[config.mk]
export PLATFORM = ihp-sg13g2
export DESIGN_NAME = uart_rx_fifo_flat
export DESIGN_NICKNAME = d
export VERILOG_FILES = /design/src/rtl/uart_rx_fifo_if.sv /design/src/rtl/uart_rx_fifo.sv /design/src/flat_wrapper.sv
export SDC_FILE = /design/constraint.sdc
export NUM_CORES = 1
export LEC_CHECK = 0
export BUFFER_PORTS_ARGS = -buffer_cell sg13g2_buf_1
export CAP_MARGIN = 5
export CORE_MARGIN = 20
export CORE_UTILIZATION = 50
export CTS_CLUSTER_DIAMETER = 40
export DETAILED_ROUTE_END_ITERATION = 6
export GPL_TIMING_DRIVEN = 0
export PLACE_DENSITY_LB_ADDON = 0.12
export SYNTH_ARGS = -nofsm -noshare
export SYNTH_HDL_FRONTEND = slang
export SYNTH_SLANG_ARGS = --single-unit
[constraint.sdc]
create_clock -name clk -period 2.1 [get_ports clk]
set_input_delay 0.315 -clock clk [delete_from_list [all_inputs] [get_ports clk]]
set_output_delay 0.315 -clock clk [all_outputs]
set_load 0.005 [all_outputs]
[src/rtl/uart_rx_fifo_if.sv]
// Host-side register interface of the UART receiver:
// FIFO head, occupancy, sticky status and the pop/clear strobes.
interface uart_rx_fifo_if #(
    parameter int FIFO_DEPTH_LOG2 = 3
);
    logic [7:0]               dataOut;
    logic                     parityError;
    logic                     framingError;
    logic                     dataValid;
    logic [FIFO_DEPTH_LOG2:0] fifoCount;
    logic                     receiveReq;
    logic                     clearFlags;
    logic                     overflow;
    logic                     rxBreak;

    modport master (
        output dataOut, parityError, framingError, dataValid,
        output fifoCount, overflow, rxBreak,
        input  receiveReq, clearFlags
    );

    modport slave (
        input  dataOut, parityError, framingError, dataValid,
        input  fifoCount, overflow, rxBreak,
        output receiveReq, clearFlags
    );
endinterface

[src/rtl/uart_rx_fifo.sv]
// Oversampling UART receiver with majority-vote bit recovery,
// error/break detection and a first-word-fall-through receive FIFO.
module uart_rx_fifo #(
    parameter int CLOCK_DIVISOR_WIDTH = 24,
    parameter int OVERSAMPLE          = 16,
    parameter int FIFO_DEPTH_LOG2     = 3
) (
    input  logic                           clk,
    input  logic                           rst,
    input  logic                           rx,
    input  logic [1:0]                     dataBits,
    input  logic                           hasParity,
    input  logic [1:0]                     parityMode,
    input  logic                           extraStopBit,
    input  logic [CLOCK_DIVISOR_WIDTH-1:0] clockDivisor,
    uart_rx_fifo_if.master                 host
);
    localparam int SW    = $clog2(OVERSAMPLE);
    localparam int DEPTH = 1 << FIFO_DEPTH_LOG2;
    localparam int CW    = FIFO_DEPTH_LOG2 + 1;
    localparam logic [SW-1:0] S_A = SW'(OVERSAMPLE / 2 - 1);
    localparam logic [SW-1:0] S_B = SW'(OVERSAMPLE / 2);
    localparam logic [SW-1:0] S_D = SW'(OVERSAMPLE / 2 + 1);
    localparam logic [SW-1:0] S_E = SW'(OVERSAMPLE - 1);

    typedef enum logic [2:0] {
        IDLE, START, DATA, PARITY, STOP1, STOP2, BRKWAIT
    } state_e;

    state_e state_q, state_d;

    logic [1:0] sync_q, vld_q;
    logic       prev_q;
    logic       rxs, start_edge;

    logic [1:0]                     db_q, pm_q;
    logic                           hp_q, es_q;
    logic [CLOCK_DIVISOR_WIDTH-1:0] div_q, cnt_q;
    logic [SW-1:0]                  s_q;
    logic                           tick, decide, bound;

    logic [1:0] smp_q;
    logic       vote;
    logic [7:0] sh_q, data_al;
    logic [3:0] bitn_q, nbits;
    logic       par_q, pbit_q, fe_q;
    logic       brk_cond, pe, fe_fin, push, brk_set;

    logic [9:0]                 mem_q [DEPTH];
    logic [FIFO_DEPTH_LOG2-1:0] wr_q, rd_q;
    logic [CW-1:0]              cnt_fq, cnt_fd;
    logic                       full, empty, pop, wr_en, ovf_set;
    logic                       ovf_q, ovf_d, brk_q, brk_d;
    logic [9:0]                 head;

    // vld_q masks the preset synchroniser value so a line held
    // low across reset release is never seen as a falling edge
    assign rxs        = sync_q[1];
    assign start_edge = (state_q == IDLE) && vld_q[1] && prev_q && !rxs;

    always_ff @(posedge clk) begin
        if (rst) begin
            sync_q <= 2'b11;
            vld_q  <= 2'b00;
            prev_q <= 1'b0;
        end else begin
            sync_q <= {sync_q[0], rx};
            vld_q  <= {vld_q[0], 1'b1};
            prev_q <= rxs & vld_q[1];
        end
    end

    assign tick   = (state_q != IDLE) && (cnt_q == div_q);
    assign decide = tick && (s_q == S_D);
    assign bound  = tick && (s_q == S_E);

    always_ff @(posedge clk) begin
        if (rst || state_q == IDLE) begin
            cnt_q <= '0;
            s_q   <= '0;
        end else if (cnt_q == div_q) begin
            cnt_q <= '0;
            s_q   <= (s_q == S_E) ? '0 : s_q + SW'(1);
        end else begin
            cnt_q <= cnt_q + CLOCK_DIVISOR_WIDTH'(1);
        end
    end

    assign vote = (smp_q[0] & smp_q[1]) | (smp_q[0] & rxs) | (smp_q[1] & rxs);
    assign nbits    = {2'b00, db_q} + 4'd5;
    assign data_al  = sh_q >> (3'd3 - {1'b0, db_q});
    assign brk_cond = (sh_q == 8'h00) && !(hp_q && pbit_q) && !vote;

    always_comb begin
        pe = 1'b0;
        case (pm_q)
            2'b10:   pe = par_q ^ pbit_q;
            2'b01:   pe = ~(par_q ^ pbit_q);
            2'b00:   pe = pbit_q;
            default: pe = ~pbit_q;
        endcase
        pe = pe & hp_q;
    end

    always_ff @(posedge clk) begin
        if (rst) begin
            state_q <= IDLE;
        end else begin
            state_q <= state_d;
        end
    end

    always_comb begin
        state_d = state_q;
        case (state_q)
            IDLE:    if (start_edge) state_d = START;
            START:   if (decide && vote) state_d = IDLE;
                     else if (bound) state_d = DATA;
            DATA:    if (bound && bitn_q == nbits)
                         state_d = hp_q ? PARITY : STOP1;
            PARITY:  if (bound) state_d = STOP1;
            STOP1:   if (decide && brk_cond) state_d = BRKWAIT;
                     else if (decide && !es_q) state_d = IDLE;
                     else if (bound) state_d = STOP2;
            STOP2:   if (decide) state_d = IDLE;
            BRKWAIT: if (rxs) state_d = IDLE;
            default: state_d = IDLE;
        endcase
    end

    always_comb begin
        push    = 1'b0;
        brk_set = 1'b0;
        fe_fin  = fe_q | ~vote;
        if (decide) begin
            case (state_q)
                STOP1: begin
                    brk_set = brk_cond;
                    push    = !brk_cond && !es_q;
                end
                STOP2:   push = 1'b1;
                default: push = 1'b0;
            endcase
        end
    end

    always_ff @(posedge clk) begin
        if (rst) begin
            db_q   <= '0;
            hp_q   <= 1'b0;
            pm_q   <= '0;
            es_q   <= 1'b0;
            div_q  <= '0;
            smp_q  <= '0;
            sh_q   <= '0;
            bitn_q <= '0;
            par_q  <= 1'b0;
            pbit_q <= 1'b0;
            fe_q   <= 1'b0;
        end else begin
            if (start_edge) begin
                db_q   <= dataBits;
                hp_q   <= hasParity;
                pm_q   <= parityMode;
                es_q   <= extraStopBit;
                div_q  <= clockDivisor;
                sh_q   <= '0;
                bitn_q <= '0;
                par_q  <= 1'b0;
                pbit_q <= 1'b0;
                fe_q   <= 1'b0;
            end
            if (tick && s_q == S_A) smp_q[0] <= rxs;
            if (tick && s_q == S_B) smp_q[1] <= rxs;
            if (decide) begin
                case (state_q)
                    DATA: begin
                        sh_q   <= {vote, sh_q[7:1]};
                        bitn_q <= bitn_q + 4'd1;
                        par_q  <= par_q ^ vote;
                    end
                    PARITY:  pbit_q <= vote;
                    STOP1:   fe_q   <= ~vote;
                    default: ;
                endcase
            end
        end
    end

    // a full FIFO still accepts a frame when the head leaves the same cycle
    assign full    = (cnt_fq == CW'(DEPTH));
    assign empty   = (cnt_fq == '0);
    assign pop     = host.receiveReq && !empty;
    assign wr_en   = push && (!full || pop);
    assign ovf_set = push && full && !pop;

    always_comb begin
        cnt_fd = cnt_fq;
        if (wr_en && !pop) cnt_fd = cnt_fq + CW'(1);
        else if (!wr_en && pop) cnt_fd = cnt_fq - CW'(1);
    end

    assign ovf_d = ovf_set | (ovf_q & ~host.clearFlags);
    assign brk_d = brk_set | (brk_q & ~host.clearFlags);

    always_ff @(posedge clk) begin
        if (wr_en) mem_q[wr_q] <= {fe_fin, pe, data_al};
    end

    always_ff @(posedge clk) begin
        if (rst) begin
            wr_q   <= '0;
            rd_q   <= '0;
            cnt_fq <= '0;
            ovf_q  <= 1'b0;
            brk_q  <= 1'b0;
        end else begin
            if (wr_en) wr_q <= wr_q + FIFO_DEPTH_LOG2'(1);
            if (pop)   rd_q <= rd_q + FIFO_DEPTH_LOG2'(1);
            cnt_fq <= cnt_fd;
            ovf_q  <= ovf_d;
            brk_q  <= brk_d;
        end
    end

    assign head              = empty ? 10'd0 : mem_q[rd_q];
    assign host.dataOut      = head[7:0];
    assign host.parityError  = head[8];
    assign host.framingError = head[9];
    assign host.dataValid    = !empty;
    assign host.fifoCount    = cnt_fq;
    assign host.overflow     = ovf_q;
    assign host.rxBreak      = brk_q;
endmodule

[src/flat_wrapper.sv]
// flat-port wrapper written by rule: the top's interface ports become plain ports
module uart_rx_fifo_flat 
#(
    parameter int CLOCK_DIVISOR_WIDTH = 24,
    parameter int OVERSAMPLE          = 16,
    parameter int FIFO_DEPTH_LOG2     = 3
)
  (clk, rst, rx, dataBits, hasParity, parityMode, extraStopBit, clockDivisor, host_dataOut, host_parityError, host_framingError, host_dataValid, host_fifoCount, host_overflow, host_rxBreak, host_receiveReq, host_clearFlags);
  uart_rx_fifo_if #(.FIFO_DEPTH_LOG2(FIFO_DEPTH_LOG2)) host_i ();
  input  logic clk;
  input  logic rst;
  input  logic rx;
  input  logic [1:0] dataBits;
  input  logic hasParity;
  input  logic [1:0] parityMode;
  input  logic extraStopBit;
  input  logic [CLOCK_DIVISOR_WIDTH-1:0] clockDivisor;
  output wire logic [$bits(host_i.dataOut)-1:0] host_dataOut;
  output wire logic [$bits(host_i.parityError)-1:0] host_parityError;
  output wire logic [$bits(host_i.framingError)-1:0] host_framingError;
  output wire logic [$bits(host_i.dataValid)-1:0] host_dataValid;
  output wire logic [$bits(host_i.fifoCount)-1:0] host_fifoCount;
  output wire logic [$bits(host_i.overflow)-1:0] host_overflow;
  output wire logic [$bits(host_i.rxBreak)-1:0] host_rxBreak;
  input wire logic [$bits(host_i.receiveReq)-1:0] host_receiveReq;
  input wire logic [$bits(host_i.clearFlags)-1:0] host_clearFlags;
  assign host_dataOut = host_i.dataOut;
  assign host_parityError = host_i.parityError;
  assign host_framingError = host_i.framingError;
  assign host_dataValid = host_i.dataValid;
  assign host_fifoCount = host_i.fifoCount;
  assign host_overflow = host_i.overflow;
  assign host_rxBreak = host_i.rxBreak;
  assign host_i.receiveReq = host_receiveReq;
  assign host_i.clearFlags = host_clearFlags;
  uart_rx_fifo #(.CLOCK_DIVISOR_WIDTH(CLOCK_DIVISOR_WIDTH), .OVERSAMPLE(OVERSAMPLE), .FIFO_DEPTH_LOG2(FIFO_DEPTH_LOG2)) u_core (.clk(clk), .rst(rst), .rx(rx), .dataBits(dataBits), .hasParity(hasParity), .parityMode(parityMode), .extraStopBit(extraStopBit), .clockDivisor(clockDivisor), .host(host_i));
endmodule
# [Yosys cells after proc, flatten, opt, wreduce, memory -nomap -nowiden]
# Memory sizes are Yosys's and may differ from the RTL's. A register that Yosys moved wholly into a read port is not among the register bits.
# Index checks and enable logic that the tools add are counted.
# W data, S select, Z words.
[classes] n_addsub=9 mul=0 div=0 order_cmp=0 eq_ne=22 shift=1 n_mux=41 bitwise=18 n_reduce_logical=41
[op_table] op="$mux W3" n=13
[op_table] op="$add A24 B1 Y24 const B" n=1
[op_table] op="$eq A24 B24 Y1" n=1
[op_table] op="$mux W4" n=6
[op_table] op="$mux W8" n=3
[op_table] op="$logic_and A1 B1 Y1" n=22
[op_table] op="$pmux W3 S7" n=1
[op_table] op="$eq A4 B4 Y1 const B" n=4
[op_table] op="$mux W1" n=15
[op_table] op="$add A4 B1 Y4 const B" n=3
[op_table] op="$mux W10" n=1
[op_table] op="$ne A2 B1 Y1 const B" n=5
[op_table] op="$eq A3 B3 Y1 const B" n=3
[op_table] op="$logic_not A1 Y1" n=9
[op_table] op="$logic_not A8 Y1" n=1
[op_table] op="$shr A8 B3 Y8" n=1
[op_table] op="$and A1 B1 Y1" n=7
[op_table] op="$reduce_and A7 Y1" n=1
[op_table] op="$add A3 B1 Y3 const B" n=2
[op_table] op="$eq A3 B2 Y1 const B" n=2
[op_table] op="$or A1 B1 Y1" n=5
[op_table] op="$add A2 B3 Y4 const B" n=1
[op_table] op="$eq A4 B3 Y1 const B" n=1
[op_table] op="$eq A4 B4 Y1" n=1
[op_table] op="other kinds (18)" n=23
[word_totals] regBits=95 latchBits=0 mem_bits_rw=80 mem_bits_ro=0 input_bits=35 elab_cells=157 mem_count=1
[mem_list] memory="u_core.mem_q" words=8 word_bits=10 rd=1 rd_ports_with_merged_regs=1 write_ports=1 line="uart_rx_fifo.sv:49" source="logic [9:0] mem_q [DEPTH];"

# [Longest topological paths before layout]
# Gate-level depths: netlist (run 1).
[logic_depth] word_depth=14 ltp_mapped=13 mapped_depth_nobuf=8

# [Least setup slack after synthesis (run 1)]
# OpenSTA, ideal clock, no wires.
[synth_timing] path_kind="reg-to-reg" startpoint="reg u_core.cnt_q[0]" endpoint="reg u_core.cnt_q[23]" setup_time_ps=120 arrival_time_ps=1541 slack_ps=439 stages_incl_launch_ff=13 path_buffers=4 period_less_slack_ps=1661 cell_sequence="dfrbpq_1 buf_8 and4_1 buf_8 nand4_1 nor3_2 buf_8 and4_1 buf_8 and3_2 nand3_1 xor2_1 nor2_2"
[synth_via] elab_chain_len=2 word_cells_on_any_way=3
[synth_rtl] item="start, declared" line="uart_rx_fifo.sv:38" source="logic [CLOCK_DIVISOR_WIDTH-1:0] div_q, cnt_q;"
[synth_rtl] item="start signal, assigned" line="uart_rx_fifo.sv:85" source="cnt_q <= cnt_q + CLOCK_DIVISOR_WIDTH'(1);"
[synth_rtl] item="branches (longest 2 deep; another with $add A24 B1 Y24)"
# Several ways; the timed one is not identified.
# A chain may end at the register's enable or synchronous reset.

# [Worst setup path in the final report (run 1)]
[layout_timing] startpoint="reg u_core.cnt_q[1]" endpoint="reg u_core.cnt_q[23]"
# Same word-level chain as after synthesis.

==> flow_summary_export.csv, run 1 <==
group,metric,value,unit
timing,hold_violations,0,
routing,drt_wl_total,30.96,mm
place,place_inst,1203,
cts,clk_path_buf_depth,3,
worst_setup_path,criticalPathCategory,"reg -> reg",
routing,via_per_inst,5.503,
worst_setup_path,cp-start-kind,"flip-flop",
grt,grt_pass1_wl,48.66,mm
place,hpwlAfterDp,23.53,mm
cts,htreeDepth,5,
worst_hold_path,hold_class,"in -> reg",
synthesis,ys_ff_latch,178,
grt,gr-total-overflow,0,
place,place_area,18290,um2
floorplanning,die_h,220.5,um
cells_and_area,final_common_cell,"nand2_1",
cts,clk_latency,0.38,ns
grt,grt_max_degree,17,
timing,finalMaxSlewViolations,0,
cts,cts_buffers,49,
floorplanning,ioPinCount,52,
synthesis,ys_types,36,
routing,wl_metal2,16.79,mm
synthesis,synth_top_area_share,53.52,%
routing,drt-wirelength-per-cell,24.28,um
cells_and_area,diodes,0,
grt,antenna_found_initial,0,
timing,max_clock_freq,0.5074,GHz
place,gp_congestion,0.5070,
worst_hold_path,worstHoldPathCells,3,
floorplanning,die_w,220.5,um
cells_and_area,layout.nets,1298,
synthesis,synth_area_leaders,"dfrbpq_1 (54%), nand2_1 (8.9%), o21ai_1 (5.5%), mux4_1 (4.7%), a21oi_1 (4.1%)",
timing,fin_crit_sh,93.86,%
cells_and_area,fin_cells,1275,
synthesis,synth_largest_area_cell,"dfrbpq_1",
timing,drv_fanout,1,
synthesis,synth-main-ff-cell,"dfrbpq_1",
routing,initialDrtViolationCount,273,
cells_and_area,area_growth,23.08,%
worst_setup_path,endpoint_kind,"flip-flop",
cells_and_area,multiInputGateArea,6704,um2
worst_setup_path,r2r_cells,12,
timing,slew_headroom,82.30,%
synthesis,syn_area,16290,um2
run_status,status,"finished, violations left",
floorplanning,fp-row-count,47,
worst_setup_path,rr_endpoint,"u_core.cnt_q[23]",
timing,finalSetupViolCount,0,
power_and_ir_drop,p_leak,0.8520,uW
worst_setup_path,arrival,2.22,ns
routing,routed-wl-metal3,13.40,mm
run_status,violations,"max-fanout violations",
routing,ant_nets,0,
grt,grt_pass1_vias,7466,
floorplanning,dieArea,48630,um2
worst_setup_path,rr_startpoint,"u_core.cnt_q[1]",
worst_setup_path,required,2.35,ns
routing,dr_wl_metal4,760,um
floorplanning,nWellTaps,0,
floorplanning,initial_utilization,50.95,%
cells_and_area,n_fill_cell,1627,
synthesis,yosys_warnings,1,
cts,cts_tree,"done",
worst_setup_path,r2r_slack,0.13,ns
power_and_ir_drop,peakVddDrop,5.431,mV
routing,vias,7016,
synthesis,syn_avg_cell_area,17.56,um2
worst_hold_path,worstHoldStart,"clockDivisor[0]",
cts,cts_sinks,178,
cts,clkTransAtPathRegs,0.03,ns
place,portBuffers,49,
timing,period_minus_slack,1.971,ns
grt,track_usage,8.698,%
timing,tightest_slew,0.4439,ns
cells_and_area,mostFrequentLayoutCells,"nand2_1 (198), tiehi (178), dfrbpq_1 (177)",
synthesis,synth_seq_area_share,53.52,%
job,maxCapViolCount,0,
timing,fin_skew,0.01305,ns
power_and_ir_drop,power,8352,uW
cells_and_area,regArea,8722,um2
routing,drt_pass1_iterations,4,
cells_and_area,layout-drive-gt1-share,8.941,%
synthesis,synthCells,928,
worst_hold_path,min_to,"u_core.div_q[0]",
worst_setup_path,path_max_fanout,8,
cells_and_area,fin_area,20050,um2
cts,cts_root_buf,"buf_8",
floorplanning,core,31980,um2
cells_and_area,final_core_util,62.71,%
routing,drt_drc_violations_left,0,
power_and_ir_drop,power_density,416.5,nW/um2
[synthesized netlist by cell type (3+ instances only)]
| master | instances |
|---|---|
| nand3_1 | 32 |
| buf_4 | 12 |
| xor2_1 | 23 |
| buf_8 | 7 |
| buf_2 | 12 |
| o21ai_1 | 98 |
| and3_1 | 4 |
| mux4_1 | 20 |
| nor2_1 | 52 |
| nor4_2 | 4 |
| nand4_1 | 13 |
| a21oi_1 | 74 |
| dfrbpq_1 | 178 |
| nand2_1 | 199 |
| or3_1 | 5 |
| nor3_1 | 10 |
| and2_1 | 9 |
| and4_1 | 5 |
| or2_1 | 6 |
| mux2_1 | 11 |
| nor4_1 | 7 |
| xnor2_1 | 39 |
| a22oi_1 | 3 |
| buf_1 | 50 |
| nand2b_1 | 19 |
| inv_1 | 16 |
| nor2b_1 | 9 |
[through the flow]
stage                     hold slack [ns]  setup slack, ns  setup TNS, ns
after global routing              0.07685         -0.01078       -0.03389
after detailed placement           0.2571          -0.2310         -2.315
after global placement             0.2480           0.2024              0
after floorplan                    0.2464           0.4386              0
final                              0.1079           0.1290              0
after CTS                         0.08533          0.01861              0
[flip-flops by register name (all words and copies together), names as in the netlist, 2 cells and up, named ones only]
name and flops:
u_core.mem_q 80, u_core.cnt_q 24, u_core.div_q 24, u_core.sh_q 8, u_core.bitn_q 4, u_core.host.fifoCount 4
u_core.s_q 4, u_core.rd_q 3, u_core.state_q 3, u_core.wr_q 3, u_core.db_q 2, u_core.pm_q 2
u_core.smp_q 2, u_core.sync_q 2, u_core.vld_q 2
[cell families after synthesis]
logic type | Yosys count | share of synthesized area, %
AND/OR/NAND/NOR | 380 | 19.42
other | 1 | 0.04454
buffers and inverters | 98 | 5.557
multiplexers | 31 | 5.902
AO/OA/AOI/OAI | 178 | 10.03
flip-flops | 178 | 53.52
XOR/XNOR | 62 | 5.523
[worst max-delay path by stage]
stage	end	slack [ns]	cells past startpoint	startpoint
6_report	u_core.cnt_q[23]	0.13	12	u_core.cnt_q[1]
5_1_grt	u_core.mem_q[0][9]	-0.01	12	u_core.cnt_q[22]
4_1_cts	u_core.mem_q[6][8]	0.02	13	u_core.cnt_q[15]
3_5_place_dp	u_core.mem_q[6][8]	-0.23	14	u_core.sh_q[1]
3_3_place_gp	u_core.mem_q[1][5]	0.20	10	u_core.cnt_q[0]
2_1_floorplan	u_core.cnt_q[23]	0.44	12	u_core.cnt_q[0]
[area by class of cell]
| cell class | instances | share of cell area, % |
|---|---|---|
| repair buffers | 107 | 4.171 |
| plain buffers | 81 | 4.117 |
| multi-input cells | 651 | 33.43 |
| inverters | 17 | 0.4705 |
| tie cells | 178 | 6.442 |
| clock buffers | 49 | 7.500 |
| clock inverters | 14 | 0.3800 |
| flip-flops and latches | 178 | 43.49 |
[power by group]
| part | internal (uW) | switching, uW | total [uW] |
|---|---|---|---|
| sequential | 4630 | 7.38 | 4640 |
| combinational | 124 | 213 | 338 |
| clock | 2280 | 1100 | 3380 |
| total | 7030 | 1320 | 8350 |
[worst max-delay path, stage by stage, from the launching register on]
cell	delay (ns)
dfrbpq_1	0.24
and4_1	0.21
buf_8	0.09
nand4_1	0.14
nor3_2	0.12
buf_8	0.10
buf_1	0.17
and4_1	0.22
buf_8	0.08
and3_2	0.16
nand3_1	0.12
xor2_1	0.14
nor2_2	0.05
[layer usage]
metal   share of wire (%)  track usage, %
Metal4                2.5          0.2192
Metal2                 54           21.95
Metal5              0.045               0
Metal3                 43           13.57
[timing repair]
item | 4_1_cts | 5_1_grt
hold buffers | 0 | 0
pin swaps | 2 | 7
gates resized for setup | 9 | 19
setup buffers | 3 | 6
setup endpoints to repair | 35 | 72
(Power assumes the default switching activity.)
==> run 2, diff against run 1 <==
- ABC_AREA: default -> 1
==> flow_summary_export.csv, run 2 <==
group,metric,value,unit
run_status,status,"finished, violations left",
run_status,violations,"max-fanout violations",
job,maxCapViolCount,0,
worst_setup_path,max_stage_delay,0.19,ns
power_and_ir_drop,p_clk_share,38.3,%
floorplanning,core,30960,um2
synthesis,synth.area.mux_share,1.255,%
place,place_inst,1320,
cts,cts_sinks,178,
power_and_ir_drop,p_leak,0.7837,uW
place,portBuffers,50,
timing,max_clock_freq,0.5000,GHz
cts,clk_latency,0.38,ns
worst_setup_path,r2r_cells,13,
synthesis,yosys_warnings,1,
worst_setup_path,arrival,2.25,ns
routing,drt-wirelength-per-cell,22.44,um
cells_and_area,diodes,0,
power_and_ir_drop,p_comb_share,8.3,%
grt,grt_max_degree,17,
place,gp_congestion,0.5176,
cts,htreeDepth,5,
worst_setup_path,cp-start-kind,"flip-flop",
power_and_ir_drop,power_density,448.2,nW/um2
worst_setup_path,required,2.35,ns
power_and_ir_drop,seq_power_share,53.4,%
synthesis,ys_types,27,
floorplanning,ioPinCount,52,
cells_and_area,final_core_util,64.11,%
timing,hold_violations,0,
routing,drt_pass1_iterations,4,
timing,finalSetupViolCount,0,
worst_hold_path,hold_class,"in -> reg",
worst_hold_path,worstHoldStart,"rx",
cts,cts_buffers,49,
cells_and_area,regMostFlops,"u_core.mem_q",
grt,grt_pass1_vias,7724,
power_and_ir_drop,swShare,18.84,%
synthesis,syn_area,15910,um2
place,hpwlAfterDp,23.66,mm
routing,drt_wl_total,31.60,mm
routing,dr_wl_metal4,484,um
grt,grt_pass1_wl,49.22,mm
cts,clk_path_buf_depth,3,
worst_setup_path,endpoint_kind,"flip-flop",
cells_and_area,mostFrequentLayoutCells,"tiehi (178), o21ai_1 (177), dfrbpq_1 (173)",
routing,routed-wl-metal3,13.62,mm
worst_setup_path,slowest_stage,"dfrbpq_2",
cts,clkTransAtPathRegs,0.03,ns
synthesis,synth_largest_area_cell,"dfrbpq_1",
synthesis,syn_avg_cell_area,15.25,um2
worst_setup_path,path_cells,"nand2_2 -> nor3_2 -> nand4_1 -> nor3_2 -> nand4_1 -> nor3_2 -> nand3_1 -> nor3_2 -> nand3_1 -> nor3_2 -> nand2_2 -> nand2_2 -> nor2b_2",
power_and_ir_drop,p_int,7221,uW
worst_setup_path,r2r_slack,0.1,ns
timing,tightest_slew,0.5609,ns
routing,wl_metal2,17.50,mm
cts,cts_root_buf,"buf_8",
synthesis,synth_area_leaders,"dfrbpq_1 (55%), o21ai_1 (10%), nand2_1 (6.9%), a21oi_1 (5.5%), inv_1 (4.4%)",
cells_and_area,reg_top3,"u_core.mem_q (80), u_core.cnt_q (24), u_core.div_q (24)",
floorplanning,fp-row-count,46,
timing,finalMaxSlewViolations,0,
worst_setup_path,criticalPathCategory,"reg -> reg",
synthesis,synth_comb_area_leader,"simple AND/OR/NAND/NOR gates",
routing,via_per_inst,5.482,
timing,period_minus_slack,2.000,ns
worst_setup_path,rr_endpoint,"u_core.cnt_q[23]",
power_and_ir_drop,peakVddDrop,5.784,mV
floorplanning,initial_utilization,51.38,%
worst_setup_path,cpMostUsedCell,"nor3_2",
routing,initialDrtViolationCount,357,
cts,cts_hold_buffers,0,
cells_and_area,area_growth,24.78,%
grt,antenna_found_initial,0,
synthesis,synth_xor_area_share,2.007,%
floorplanning,die_h,218.4,um
synthesis,synth_commonest_cells,"dfrbpq_1 (178), o21ai_1 (177), nand2_1 (152)",
worst_hold_path,worstHoldPathCells,2,
synthesis,synthSimpleGateAreaFrac,18.08,%
routing,top_layer_used,"Metal4",
floorplanning,nWellTaps,0,
floorplanning,dieArea,47690,um2
synthesis,synth_most_common_cell,"dfrbpq_1",
worst_setup_path,rr_startpoint,"u_core.cnt_q[0]",
cells_and_area,layout-drive-gt1-share,7.386,%
cts,cts_tree,"done",
power_and_ir_drop,p_sw,1676,uW
synthesis,ys_ff_latch,178,
timing,fin_hold_ws,0.1041,ns
synthesis,synthCells,1043,
cells_and_area,largest_register_ffs,80,
routing,drt_drc_violations_left,0,
worst_setup_path,path_max_fanout,4,
worst_hold_path,min_to,"u_core.sync_q[0]",
floorplanning,die_w,218.4,um
synthesis,synth_seq_area_share,54.81,%
cells_and_area,final_common_cell,"tiehi",
synthesis,synth_compound_area_share,16.64,%
cells_and_area,fin_cells,1408,
grt,track_usage,8.817,%
timing,fin_crit_sh,95.24,%
cells_and_area,layout.nets,1431,
timing,finalSetupTns,0,ns
routing,ant_nets,0,
synthesis,synth-main-ff-cell,"dfrbpq_1",
timing,fin_skew,0.01530,ns
synthesis,synth_top_area_share,54.81,%
grt,gr-total-overflow,0,
routing,vias,7719,
timing,drv_fanout,1,
timing,rsz0062_at_grt,"true",
power_and_ir_drop,power,8898,uW
timing,slew_headroom,77.63,%
## run 2: cell types whose count changed in the layout (fill, tap and decap cells not counted), moves of 18 or more
cell,change
a21oi_1,+23
buf_1,+18
nor2_1,+28
xnor2_1,-21
xor2_1,-19
mux4_1,-20
inv_1,+111
nor3_1,+27
o21ai_1,+79
nand2_1,-50
## run 2: final cells by class
cell class / instances / area (um2)
flip-flops and latches: 178 / 8729
clock inverters: 14 / 76.20
multi-input cells: 675 / 6100
tie cells: 178 / 1292
clock buffers: 49 / 1504
fillers: 1643 / 11110
plain buffers: 60 / 448.2
inverters: 128 / 698.5
repair buffers: 126 / 1003
## run 2: routing by layer
layer	GRT usage (%)	vias to the layer above
Metal5	0	-
Metal4	0	0
Metal3	13.81	118
Metal2	22.40	3497
Metal1	-	4104
## run 2: power by group through the flow
stage	Sequential [uW]	Clock, uW	Combinational, uW
6_report	4750	3410	737
5_1_grt	4760	3580	836
4_1_cts	4750	3430	709
3_5_place_dp	4790	0	705
3_3_place_gp	4790	0	664
2_1_floorplan	4780	0	479
## run 2: logic make-up (layout without fill, tap and decap cells)
family / Yosys count / in the layout
AND/OR/NAND/NOR: 354 / 354
AO/OA/AOI/OAI: 288 / 288
buffers and inverters: 189 / 377
flip-flops: 178 / 178
XOR/XNOR: 22 / 22
multiplexers: 11 / 11
other: 1 / 178
## run 2: critical path, delay by kind of cell, from the launching register on
family           cells  cell delay, ns
and+or+nand+nor     13            1.69
DFF                  1            0.19
## run 2: worst max-delay path by stage
stage / startpoint / endpoint / slack [ns] / cells past startpoint
3_5_place_dp: u_core.cnt_q[10] / u_core.mem_q[2][9] / -0.40 / 12
5_1_grt: u_core.cnt_q[0] / u_core.cnt_q[23] / -0.05 / 13
2_1_floorplan: u_core.cnt_q[0] / u_core.cnt_q[23] / 0.24 / 13
4_1_cts: flip-flop / host_dataOut[5] / 0.005 / 10
3_3_place_gp: u_core.cnt_q[10] / u_core.host.fifoCount[3] / -0.38 / 15
6_report: u_core.cnt_q[0] / u_core.cnt_q[23] / 0.1 / 13
## run 2: through the flow
stage / worst slack [ns] / area [um2]
2_1_floorplan: 0.2384 / 17190
3_3_place_gp: -0.3766 / 17560
3_5_place_dp: -0.4045 / 17920
4_1_cts: 0.005138 / 19610
5_1_grt: -0.04757 / 19850
6_report: 0.09987 / 19850
## run 2: what timing repair did
item,CTS,global route
gates resized for setup,8,43
pin swaps,7,22
setup endpoints to repair,94,76
setup buffers,9,17
==> run 3, diff against run 2 <==
- CORE_UTILIZATION: 50 -> 60
==> flow_summary_export.csv, run 3 (synthesis gave the netlist of run 2 again) <==
group,metric,value,unit
cells_and_area,area_growth,25.10,%
floorplanning,core,25760,um2
grt,track_usage,10.19,%
routing,drt-wirelength-per-cell,22.38,um
place,portBuffers,50,
grt,gr-total-overflow,0,
grt,grtUsagemetal4,0.06418,%
grt,grt_util_metal2,26.63,%
cells_and_area,mostFrequentLayoutCells,"tiehi (178), o21ai_1 (177), dfrbpq_1 (174)",
worst_hold_path,min_to,"u_core.sync_q[0]",
timing,tightest_slew,0.5637,ns
cts,cts_tree,"done",
cts,cts_sinks,178,
timing,drv_fanout,1,
timing,max_clock_freq,0.4880,GHz
cells_and_area,layout.nets,1437,
timing,fin_hold_ws,0.09608,ns
place,place_ws,-0.3813,ns
floorplanning,dieArea,41140,um2
timing,fin_skew,0.009224,ns
worst_setup_path,required,2.35,ns
power_and_ir_drop,peakVddDrop,11.41,mV
worst_hold_path,worstHoldPathCells,2,
floorplanning,ioPinCount,52,
grt,grt_pass1_wl,49.32,mm
place,hpwlAfterDp,23.44,mm
cts,clk_path_buf_depth,3,
grt,antenna_found_initial,0,
job,maxCapViolCount,0,
routing,wl_metal2,16.73,mm
timing,hold_violations,0,
cts,cts_buffers,49,
cts,clkTransAtPathRegs,0.03,ns
power_and_ir_drop,p_leak,0.4774,uW
timing,finalSetupTns,0,ns
floorplanning,initial_utilization,61.76,%
power_and_ir_drop,power,8846,uW
routing,ant_nets,0,
cells_and_area,regMostFlops,"u_core.mem_q",
place,place_area,17920,um2
grt,metal3_usage,15.34,%
timing,finalMaxSlewViolations,0,
timing,period_minus_slack,2.049,ns
floorplanning,nWellTaps,0,
cells_and_area,fin_area,19900,um2
power_and_ir_drop,power_density,444.5,nW/um2
cts,cts_hold_buffers,0,
worst_hold_path,worstHoldStart,"rx",
cells_and_area,largest_register_ffs,80,
worst_setup_path,r2r_slack,0.05,ns
timing,rsz0062_at_grt,"true",
routing,vias,7920,
cells_and_area,final_common_cell,"tiehi",
floorplanning,fp-row-count,42,
cells_and_area,layout-drive-gt1-share,7.214,%
run_status,violations,"max-fanout violations",
timing,fin_crit_sh,97.57,%
routing,drt_drc_violations_left,0,
worst_setup_path,arrival,2.30,ns
cells_and_area,n_fill_cell,1122,
worst_setup_path,cp-start-kind,"flip-flop",
worst_setup_path,path_max_fanout,4,
grt,top_usage_layer,"Metal2",
worst_setup_path,critPathLaunch,"u_core.cnt_q[0]",
cts,clk_latency,0.37,ns
routing,dr_wl_metal4,1.639,mm
routing,drt_pass1_iterations,5,
worst_setup_path,criticalPathCategory,"reg -> reg",
worst_setup_path,rr_endpoint,"u_core.cnt_q[23]",
grt,grt_pass1_vias,7795,
run_status,status,"finished, violations left",
routing,initialDrtViolationCount,455,
timing,setup_ws,0.05098,ns
grt,grt_max_degree,17,
place,gp_congestion,0.5381,
worst_setup_path,rr_startpoint,"u_core.cnt_q[0]",
cts,htreeDepth,5,
floorplanning,die_w,202.8,um
cells_and_area,reg_top3,"u_core.mem_q (80), u_core.cnt_q (24), u_core.div_q (24)",
routing,drt_wl_total,31.64,mm
cells_and_area,diodes,0,
worst_setup_path,endpoint_kind,"flip-flop",
worst_hold_path,hold_class,"in -> reg",
worst_setup_path,r2r_cells,13,
cts,cts_root_buf,"buf_8",
routing,via_per_inst,5.601,
timing,finalSetupViolCount,0,
floorplanning,die_h,202.8,um
timing,slew_headroom,77.52,%
routing,routed-wl-metal3,13.24,mm
## run 3: layout make-up
class	count	area [um2]	share of cell area [%]
buffer	59	442.7	2.224
clock buffer	49	1504	7.558
clock inverter	14	76.20	0.3829
inverter	128	696.7	3.501
multi-input combinational	675	6087	30.59
sequential	178	8727	43.85
tie	178	1292	6.491
timing repair buffer	133	1076	5.406
## run 3: routing by layer
metal / share of wire [%] / vias to the layer above
Metal4: 5.2 / 4
Metal1: - / 4127
Metal5: 0.11 / -
Metal2: 53 / 3519
Metal3: 42 / 270
## run 3: how the worst max path moves through the flow
stage	cells past startpoint	slack, ns	end
2_1_floorplan	13	0.24	u_core.cnt_q[23]
5_1_grt	13	-0.12	u_core.cnt_q[23]
6_report	13	0.05	u_core.cnt_q[23]
3_5_place_dp	12	-0.38	u_core.mem_q[2][4]
3_3_place_gp	15	-0.30	u_core.host.fifoCount[3]
4_1_cts	15	-0.01	u_core.mem_q[2][4]
## run 3: metrics by stage
stage,std cells,utilization (%)
finish,1414,77.27
global route,1414,77.27
CTS,1393,76.15
detailed placement,1320,69.57
global placement,1270,68.16
floorplan,1220,-
## run 3: worst max-delay path: stages, from the launching register on
cell and delay [ns]:
dfrbpq_2 0.20, nand2_2 0.08, nor3_2 0.14, nand4_1 0.17, nor3_2 0.14, nand4_1 0.17
nor3_2 0.15, nand3_1 0.14, nor3_2 0.17, nand3_1 0.17, nor3_2 0.19, nand2_2 0.09
nand2_2 0.04, nor2b_2 0.09
## run 3: repair_timing
item,CTS,global route
endpoints found under the setup margin,95,87
pin swaps,9,25
resized for setup,11,43
setup buffers,10,23
## run 3: power by group
group / internal, uW / switching (uW) / total [uW]
logic: 223 / 497 / 720
clock network: 2280 / 1090 / 3370
registers: 4710 / 41.4 / 4750
